File: src/rtl/vend_pkg.sv
// vend_pkg: coin codes, FSM states and change-output width shared by the vending controller.
package vend_pkg;
  localparam logic [1:0] COIN_NONE = 2'd0, COIN_HALF = 2'd1, COIN_ONE = 2'd2, COIN_CANCEL = 2'd3;
  localparam int BACK_W = 2;
  typedef enum logic [1:0] {IDLE, CREDIT, VEND, CHANGE} state_t;
endpackage

File: src/rtl/vend_stock_bank.sv
// vend_stock_bank: per-item stock counters with vend decrement and restock (restock wins on a tie).
module vend_stock_bank #(
  parameter int N_ITEMS = 4,
  parameter int SEL_W = 2,
  parameter int STOCK_MAX = 3,
  parameter int STOCK_W = 2
) (
  input  logic               clk,
  input  logic               reset,
  input  logic               dec,
  input  logic [SEL_W-1:0]   dec_id,
  input  logic               restock,
  input  logic [SEL_W-1:0]   restock_id,
  output logic [N_ITEMS-1:0] sold_out,
  output logic [N_ITEMS-1:0] nz
);
  for (genvar i = 0; i < N_ITEMS; i++) begin : g_item
    logic [STOCK_W-1:0] stock;
    always_ff @(posedge clk or negedge reset)
      if (!reset) stock <= STOCK_W'(STOCK_MAX);
      else if (restock && restock_id == SEL_W'(i)) stock <= STOCK_W'(STOCK_MAX);
      else if (dec && dec_id == SEL_W'(i)) stock <= stock - 1'b1;
    assign nz[i] = stock != '0;
    assign sold_out[i] = ~nz[i];
  end
endmodule

File: src/rtl/vend_ctrl.sv
// vend_ctrl: multi-item vending FSM with saturating credit, stock checks and multi-cycle change payout.
module vend_ctrl import vend_pkg::*; #(
  parameter int N_ITEMS = 4,
  parameter int SEL_W = 2,
  parameter int PRICE_W = 4,
  parameter int CREDIT_W = 4,
  parameter int MAX_CREDIT = 15,
  parameter int STOCK_MAX = 3,
  parameter int STOCK_W = 2
) (
  input  logic                       clk,
  input  logic                       reset,
  input  logic [1:0]                 coin,
  input  logic                       sel_valid,
  input  logic [SEL_W-1:0]           sel,
  input  logic                       restock,
  input  logic [SEL_W-1:0]           restock_id,
  input  logic [N_ITEMS*PRICE_W-1:0] prices,
  output logic                       drink,
  output logic [SEL_W-1:0]           drink_id,
  output logic [BACK_W-1:0]          back,
  output logic                       coin_reject,
  output logic                       busy,
  output logic [CREDIT_W-1:0]        credit,
  output logic [N_ITEMS-1:0]         sold_out
);
  localparam int EW = CREDIT_W + 1;
  typedef logic [EW-1:0] ext_t;
  state_t state;
  logic [N_ITEMS-1:0] nz;
  logic [PRICE_W-1:0] price;
  logic [BACK_W-1:0] pay;
  ext_t sum, eff, pr;
  logic idle, coin_val, accept, cancel, ok, pay_go;
  assign idle = state == IDLE || state == CREDIT;
  assign coin_val = coin == COIN_HALF || coin == COIN_ONE;
  assign sum = ext_t'(credit) + ext_t'(coin_val ? coin : COIN_NONE);
  assign accept = coin_val && sum <= ext_t'(MAX_CREDIT);
  assign eff = accept ? sum : ext_t'(credit);
  assign price = prices[int'(sel)*PRICE_W +: PRICE_W];
  assign pr = ext_t'(price);
  assign cancel = state == CREDIT && coin == COIN_CANCEL;
  assign ok = idle && !cancel && sel_valid && int'(sel) < N_ITEMS && price != '0 && nz[sel] && eff >= pr;
  // Leaving VEND or continuing CHANGE with credit left pays the next chunk on this edge
  assign pay_go = cancel || (!idle && credit != '0);
  assign pay = credit > CREDIT_W'(1) ? BACK_W'(2) : BACK_W'(credit);
  vend_stock_bank #(
    .N_ITEMS(N_ITEMS), .SEL_W(SEL_W), .STOCK_MAX(STOCK_MAX), .STOCK_W(STOCK_W)
  ) u_stock (
    .clk(clk), .reset(reset), .dec(ok), .dec_id(sel),
    .restock(restock), .restock_id(restock_id), .sold_out(sold_out), .nz(nz)
  );
  always_ff @(posedge clk or negedge reset)
    if (!reset) begin
      state <= IDLE;
      credit <= '0;
      drink <= 1'b0;
      drink_id <= '0;
      back <= '0;
      coin_reject <= 1'b0;
      busy <= 1'b0;
    end else begin
      drink <= ok;
      coin_reject <= coin_val && (!idle || !accept);
      busy <= ok || pay_go;
      back <= '0;
      if (ok) begin
        drink_id <= sel;
        credit <= CREDIT_W'(eff - pr);
        state <= VEND;
      end else if (pay_go) begin
        back <= pay;
        credit <= credit - CREDIT_W'(pay);
        state <= CHANGE;
      end else if (idle) begin
        credit <= CREDIT_W'(eff);
        state <= eff != '0 ? CREDIT : IDLE;
      end else state <= IDLE;
    end
endmodule

File: config.mk
export PLATFORM = asap7
export DESIGN_NAME = vend_ctrl
export DESIGN_NICKNAME = d
export VERILOG_FILES = /design/src/rtl/vend_pkg.sv /design/src/rtl/vend_stock_bank.sv /design/src/rtl/vend_ctrl.sv
export SDC_FILE = /design/constraint.sdc
export NUM_CORES = 1
export LEC_CHECK = 0
export BUFFER_PORTS_ARGS = -buffer_cell BUFx2_ASAP7_75t_R
export CAP_MARGIN = 10
export CORE_MARGIN = 1.2
export CORE_UTILIZATION = 40
export CORNER = WC
export CTS_BUF_LIST = BUFx2_ASAP7_75t_R BUFx4_ASAP7_75t_R BUFx8_ASAP7_75t_R
export DETAILED_ROUTE_END_ITERATION = 7
export PLACE_DENSITY = 0.71
export SETUP_SLACK_MARGIN = 5.0
export SLEW_MARGIN = 40
export SYNTH_ARGS = -nofsm -noshare
export SYNTH_HDL_FRONTEND = slang
export SYNTH_SLANG_ARGS = --single-unit
File: constraint.sdc
# times in ps, capacitances in fF
create_clock -name clk -period 1335 [get_ports clk]
set_input_delay 267 -clock clk [delete_from_list [all_inputs] [get_ports clk]]
set_output_delay 267 -clock clk [all_outputs]
set_load 0.5 [all_outputs]
Word-level counts from Yosys, hierarchy flattened
Index checks and enable logic that the tools add are counted.
{"block": "totals", "ff_bits": 21, "inputBits": 26, "wordCells": 99}
{"block": "classes", "n_mux": 22, "magnitude_cmp": 4, "reduce_logical": 40, "bitwise": 4, "n_addsub": 7, "eq_ne": 10, "shifts": 1}
{"op": "two-way mux 2 bit", "n": 14}
{"op": "logical AND 1 bit", "n": 17}
{"op": "nonzero test 2 bit", "n": 8}
{"op": "indexed part select 16 x 5 -> 4 bit", "n": 1}
{"op": "equality test 2 bit (second input constant)", "n": 6}
{"op": "two-way mux 4 bit", "n": 3}
{"op": "equality test 2 x 1 -> 1 bit (second input constant)", "n": 4}
{"op": "nonzero test 4 bit", "n": 2}
{"op": "subtractor 2 x 1 -> 2 bit (second input constant)", "n": 4}
{"op": "logical NOT 2 bit", "n": 3}
{"op": "adder 4 x 2 -> 5 bit", "n": 1}
{"op": "greater-or-equal comparator 5 x 4 -> 1 bit", "n": 1}
{"op": "<= comparator 5 x 4 -> 1 bit (second input constant)", "n": 1}
{"op": "logical OR 1 bit", "n": 5}
{"op": "two-way mux 5 bit", "n": 1}
{"op": "nonzero test 5 bit", "n": 1}
{"op": "greater-than comparator 4 x 1 -> 1 bit (second input constant)", "n": 1}
{"op": "inverter 1 bit", "n": 4}
{"op": "subtractor 4 x 2 -> 4 bit", "n": 1}
{"op": "subtractor 4 bit", "n": 1}
{"op": "logical NOT 1 bit", "n": 3}
{"op": "less-than comparator 2 x 3 -> 1 bit (second input constant)", "n": 1}
{"op": "two-way mux 1 bit", "n": 3}
{"op": "nonzero test 3 bit", "n": 1}
{"op": "binary-select mux 1 bit (select 2 bit)", "n": 1}

Depth between registers and ports, before layout
{"block": "logic_depth", "depth_word": 12, "depth_mapped": 14}

By module
From an unflattened synthesis, not the netlist that was laid out.
{"block": "unflattened", "cells_unflattened": 192, "area_unflattened_um2": 23.955}
{"mod": "vend_ctrl", "area_each_um2": 16.694, "seq_area_each_um2": 4.549, "cells_each": 143, "instances": 1}
{"mod": "vend_stock_bank", "area_each_um2": 7.261, "seq_area_each_um2": 3.033, "cells_each": 49, "instances": 1}

Worst setup path before layout
Ideal clock, no wire load.
{"block": "synth_path", "path_type": "input port to flip-flop", "startpoint": "in coin[1]", "endpoint": "reg credit[1]", "setup_ps": 10.6, "cell_stages": 13, "required_ps": 1324.4, "n_path_buf": 2, "t_arrival_ps": 837.8, "slack_ps": 486.6, "path_cell_list": "BUFx2 -> OR3x1 -> FAx1 -> INVx1 -> OR3x1 -> OA211x2 -> AO21x1 -> OA211x2 -> AOI21x1 -> INVx2 -> AO221x1 -> OA211x2 -> BUFx6f"}
{"block": "synth_via", "elab_chain_cells": 10, "word_cells_on_any_way": 23, "classes_between": "add/sub (2); order compare (2); eq/ne (3); mux (5); reduce/logical (11)"}
{"item": "from (decl)", "line_no": "vend_ctrl.sv:13", "rtl": "input logic [1:0] coin,"}
{"item": "equality test 2 x 1 -> 1 bit / equality test 2 bit (equally long branches)", "line_no": "vend_ctrl.sv:36", "rtl": "assign coin_val = coin == COIN_HALF || coin == COIN_ONE;"}
{"item": "logical OR 1 bit", "line_no": "vend_ctrl.sv:36"}
{"item": "two-way mux 2 bit", "line_no": "vend_ctrl.sv:37", "rtl": "assign sum = ext_t'(credit) + ext_t'(coin_val ? coin : COIN_NONE);"}
{"item": "adder 4 x 2 -> 5 bit", "line_no": "vend_ctrl.sv:37"}
{"item": "<= comparator 5 x 4 -> 1 bit", "line_no": "vend_ctrl.sv:38", "rtl": "assign accept = coin_val && sum <= ext_t'(MAX_CREDIT);"}
{"item": "logical AND 1 bit", "line_no": "vend_ctrl.sv:38"}
{"item": "two-way mux 5 bit", "line_no": "vend_ctrl.sv:39", "rtl": "assign eff = accept ? sum : ext_t'(credit);"}
{"item": "greater-or-equal comparator 5 x 4 -> 1 bit / two-way mux 4 bit (equally long branches)", "line_no": "vend_ctrl.sv:43, vend_ctrl.sv:75"}
{"item": "logical AND 1 bit / two-way mux 4 bit (equally long branches)", "line_no": "vend_ctrl.sv:43, vend_ctrl.sv:71"}
{"item": "nonzero test 3 bit (no source line) / two-way mux 4 bit (equally long branches)"}
{"item": "to (signal assigned)", "line_no": "vend_ctrl.sv:69", "rtl": "credit <= CREDIT_W'(eff - pr);"}
{"item": "to (signal assigned)", "line_no": "vend_ctrl.sv:73", "rtl": "credit <= credit - CREDIT_W'(pay);"}
{"item": "to (signal assigned)", "line_no": "vend_ctrl.sv:76", "rtl": "credit <= CREDIT_W'(eff);"}
{"item": "to (decl)", "line_no": "vend_ctrl.sv:24", "rtl": "output logic [CREDIT_W-1:0] credit,"}
Several ways; a longest one is shown, not always the timed one. The select of a mux whose other input is x is not followed.
A chain may end at the register's enable or synchronous reset.

Worst setup path in the final report
{"block": "layout_path", "startpoint": "in coin[0]", "endpoint": "reg credit[0]"}
Same word-level chain as after synthesis.

==> run summary <==
===========================================================================
Maximum number of pins on one net before global-route repair             24
Row cnt                                                                  28
Worst hold slack                                                    80.0 ps
Cell occurring most often along the worst timing path               OA211x2
Initial Util                                                          42.1%
Io pins                                                                  41
Average detailed-routed wire length per instance                    1.49 um
Net switching power figure                                          30.2 uW
Fin worst setup slack                                                490 ps
Total Neg Setup Slack                                                  0 ps
Post-layout minimum cycle time                                       845 ps
Yosys reg bits                                                           20
Grt ovf                                                                   0
Final #Nets                                                             272
CTS Hold Buffers Added                                                    0
M2 Wirelength                                                        174 um
Via-per-instance ratio                                                 6.01
Number of resized instances in the post-cts repair step                   0
Buffers from clock root to sink, at most                                  2
Critical path launch point type                                  input port
Cell Int Power                                                      49.5 uW
Critical Setup Path Class                                      input port to flop
Number of placed cells counting well taps                               295
Share of cells above drive strength 1                                 39.9%
Synth area leader                                               DFFASRHQNx1
Syn Inst Count                                                          191
DR WL M3                                                             215 um
Family with the most delay on the worst path                   compound AO/OA/AOI/OAI gates
Power share of the clock group                                         9.8%
CTS Root Buffer Type                                                  BUFx2
Critical-path top delay cell                                          INVx2
Final setup viols                                                         0
Relative slew slack                                                   52.2%
Hold Path Class                                                flop to flop
Wire length of the first global-routing pass                         755 um
Core Footprint                                                   59.2 sq um
Overall global routing resource usage                                 5.15%
Worst EP required                                                   1399 ps
Final max-slew violation count                                            0
Maxcap violations                                                         0
Measured slew at the worst slew-check pin                            153 ps
Total buffers and inverters traversed by the critical path                4
Share of Yosys cell area claimed by the top area cell type            30.4%
Antenna violation net count after detailed routing                        0
Layout overhead on the synthesized area                               17.9%
Largest stage delay on the critical path                              64 ps
List of cells traversed by the critical path                   BUFx2 -> INVx1 -> OR3x1 -> FAx1 -> INVx1 -> OR3x1 -> OA211x2 -> AO21x1 -> OA211x2 -> AOI21x1 -> INVx2 -> AO221x1 -> OA211x2
Number of buffers added on ports                                         40
Detailed placer's ending HPWL                                        372 um
CTS H-Tree Depth                                                          1
Clock Skews                                                         5.90 ps
Sum of internal, switching and leakage power                        80.0 uW
Run status                                                        completed
Detailed-routed wire length on M4                                     39 um
TritonCTS clock tree                                                  built
Placement Setup Slack                                                415 ps
RePlAce Congestion                                                    0.521
Clock-pin slew on the worst setup and hold paths                      50 ps
PwrDens                                                        2720 mW/mm^2
Total via count after detailed routing                                1,796
Total clock sinks                                                        20
Part of the Yosys area used for sequential elements                   30.4%
Flop pwr share                                                        31.3%
Kind of capture point of the worst setup path                          flop
Chip height                                                         10.3 um
Hold violation count in the final report                                  0
Unrepaired setup endpoints after global routing                          no
Layout Cells excl Fill                                                  299
Number of buffers inserted to repair setup after CTS                      0
Maximum vdd ir drop                                                0.831 mV
Yosys synthesis warning count                                             1
Post-synthesis average cell area                                0.130 sq um
Worst EP arrival                                                     909 ps
Leakage                                                              287 nW
Switch share                                                          37.8%
Number of buffers inserted during clock tree synthesis                    3
Antenna Cells                                                             0
Critical path fanouts, max                                               23
Remaining design rule violation count                                     0
Initial DRC count                                                        38
Combinational fraction of design power                                58.9%
Final period utilization                                              63.3%
Netlist area before placement                                    24.9 sq um
Chip width                                                          10.3 um
Cell types occupying the most area after synthesis             DFFASRHQNx1, AND2x2, AND3x1, INVx1, AO211x2
Drt total wl                                                         445 um
Fmax achieved                                                      1180 MHz
Number of library cell types mapped by synthesis                         35
Number of global-route vias before repair                             1,727
Clock insertion delay at the later pin of the skew report             68 ps
Number of fillers in the final layout                                   325
Total die area                                                    106 sq um
Drt first pass iters                                                      3
===========================================================================
[logic make-up (layout without fill, tap and decap cells)]
kind of cell / after synthesis / count (layout) / synth area share, %
xor gates and xnor gates: 7 / 7 / 4.57
other: 1 / 20 / 0.176
buffers and inverters: 42 / 75 / 11.2
adders and majority gates: 4 / 4 / 2.69
DFF: 20 / 20 / 30.4
and+or+nand+nor: 63 / 63 / 23.2
AOI/OAI and AO/OA: 54 / 54 / 27.7
[metrics by stage]
stage | util, % | area (sq um)
after floorplan | - | 25.7
after global placement | 48.9 | 29.0
after detailed placement | 48.9 | 29.0
after CTS | 49.6 | 29.4
after global routing | 49.6 | 29.4
final | 49.6 | 29.4
[final timing paths]
kind                            slack, ps  depth (start not counted)                                endpoint                                   start
worst max-delay path                  490                         13                   credit[0]$_DFFE_PN0P_                                 coin[0]
max in group asynchronous            1043                          1  u_stock.g_item[3].stock[0]$_DFFE_PN1P_                                   reset
worst min-delay path                   80                          1  u_stock.g_item[2].stock[1]$_DFFE_PN1P_  u_stock.g_item[2].stock[1]$_DFFE_PN1P_
min in group asynchronous             210                          1                 drink_id[0]$_DFFE_PN0P_                                   reset
worst min register to register         80                          1  u_stock.g_item[2].stock[1]$_DFFE_PN1P_  u_stock.g_item[2].stock[1]$_DFFE_PN1P_
worst max register to register        642                         11                   credit[0]$_DFFE_PN0P_                   credit[0]$_DFFE_PN0P_
[layout make-up]
type / instances / area, sq um / area share (%)
tie: 20 / 0.875 / 2.98
tap: 56 / 1.63 / 5.56
sequential: 20 / 7.58 / 25.8
timing repair buffer: 40 / 2.92 / 9.93
clock buffer: 4 / 0.394 / 1.34
inverter: 31 / 1.47 / 5.01
multi-input combinational: 128 / 14.5 / 49.4
[sequential cells by signal, indices dropped and copies added, names as in the netlist]
name,count
back,2
coin_reject,1
credit,4
drink,1
drink_id,2
state,2
u_stock.g_item.stock,8
[worst register-to-register path: cells and delay by family (launching register included)]
family                   cells  stage delay, ps
buffers and inverters        2             111
adder cells (fa/ha/maj)      1              51
flip-flops                   1             109
AND/OR/NAND/NOR              2             121
AO/OA/AOI/OAI                6             304
[cells in the final DEF, fill, tap and decap left out]
cell type    count
AO221x1          3
AOI211x1         5
INVx1           27
OA21x2           3
FAx1             2
NAND2x1         11
AOI22x1          1
INVx2            2
INVx4            2
AOI21x1          5
OR3x1           10
XOR2x2           2
NOR2x1           2
MAJx2            2
OA211x2          9
OR4x1            1
BUFx2           43
OA22x2           1
AO211x2          5
XNOR2x1          1
AND2x2          16
AND3x1          15
NOR2x2           1
OR2x2            3
BUFx8            1
AO21x1          13
XNOR2x2          4
OAI21x1          9
OR5x1            1
DFFASRHQNx1     20
AND2x4           3
TIEHIx1         20
[routing by layer]
layer	share of wire, %	vias to the layer above	global-route usage, %
M5	3.4	0	1.27
M7	0	-	0
M1	-	720	-
M3	48	105	9.90
M6	0	0	0
M4	8.8	20	2.42
M2	39	951	11.5
[synth_stat cells (all sizes together)]
cell and number:
INV 31, DFFASRHQN 20, AND2 19, AND3 15
AO21 13, BUF 11, NAND2 11, OR3 10
OA211 9, OAI21 9, AO211 5, AOI211 5
AOI21 5, XNOR2 5, AO221 3, NOR2 3
OA21 3, OR2 3, FA 2, MAJ 2
XOR2 2, AOI22 1, OA22 1, OR4 1
OR5 1, TIEHI 1
[power groups by stage]
stage          logic [mW]  clock network, mW  registers (mW)
2_1_floorplan      0.0442                  0          0.0241
4_1_cts            0.0473            0.00798          0.0251
5_1_grt            0.0498            0.00844          0.0255
3_3_place_gp       0.0470                  0          0.0255
3_5_place_dp       0.0471                  0          0.0255
6_report           0.0471            0.00785          0.0251
Note: power is estimated with default switching activity, not from simulation.
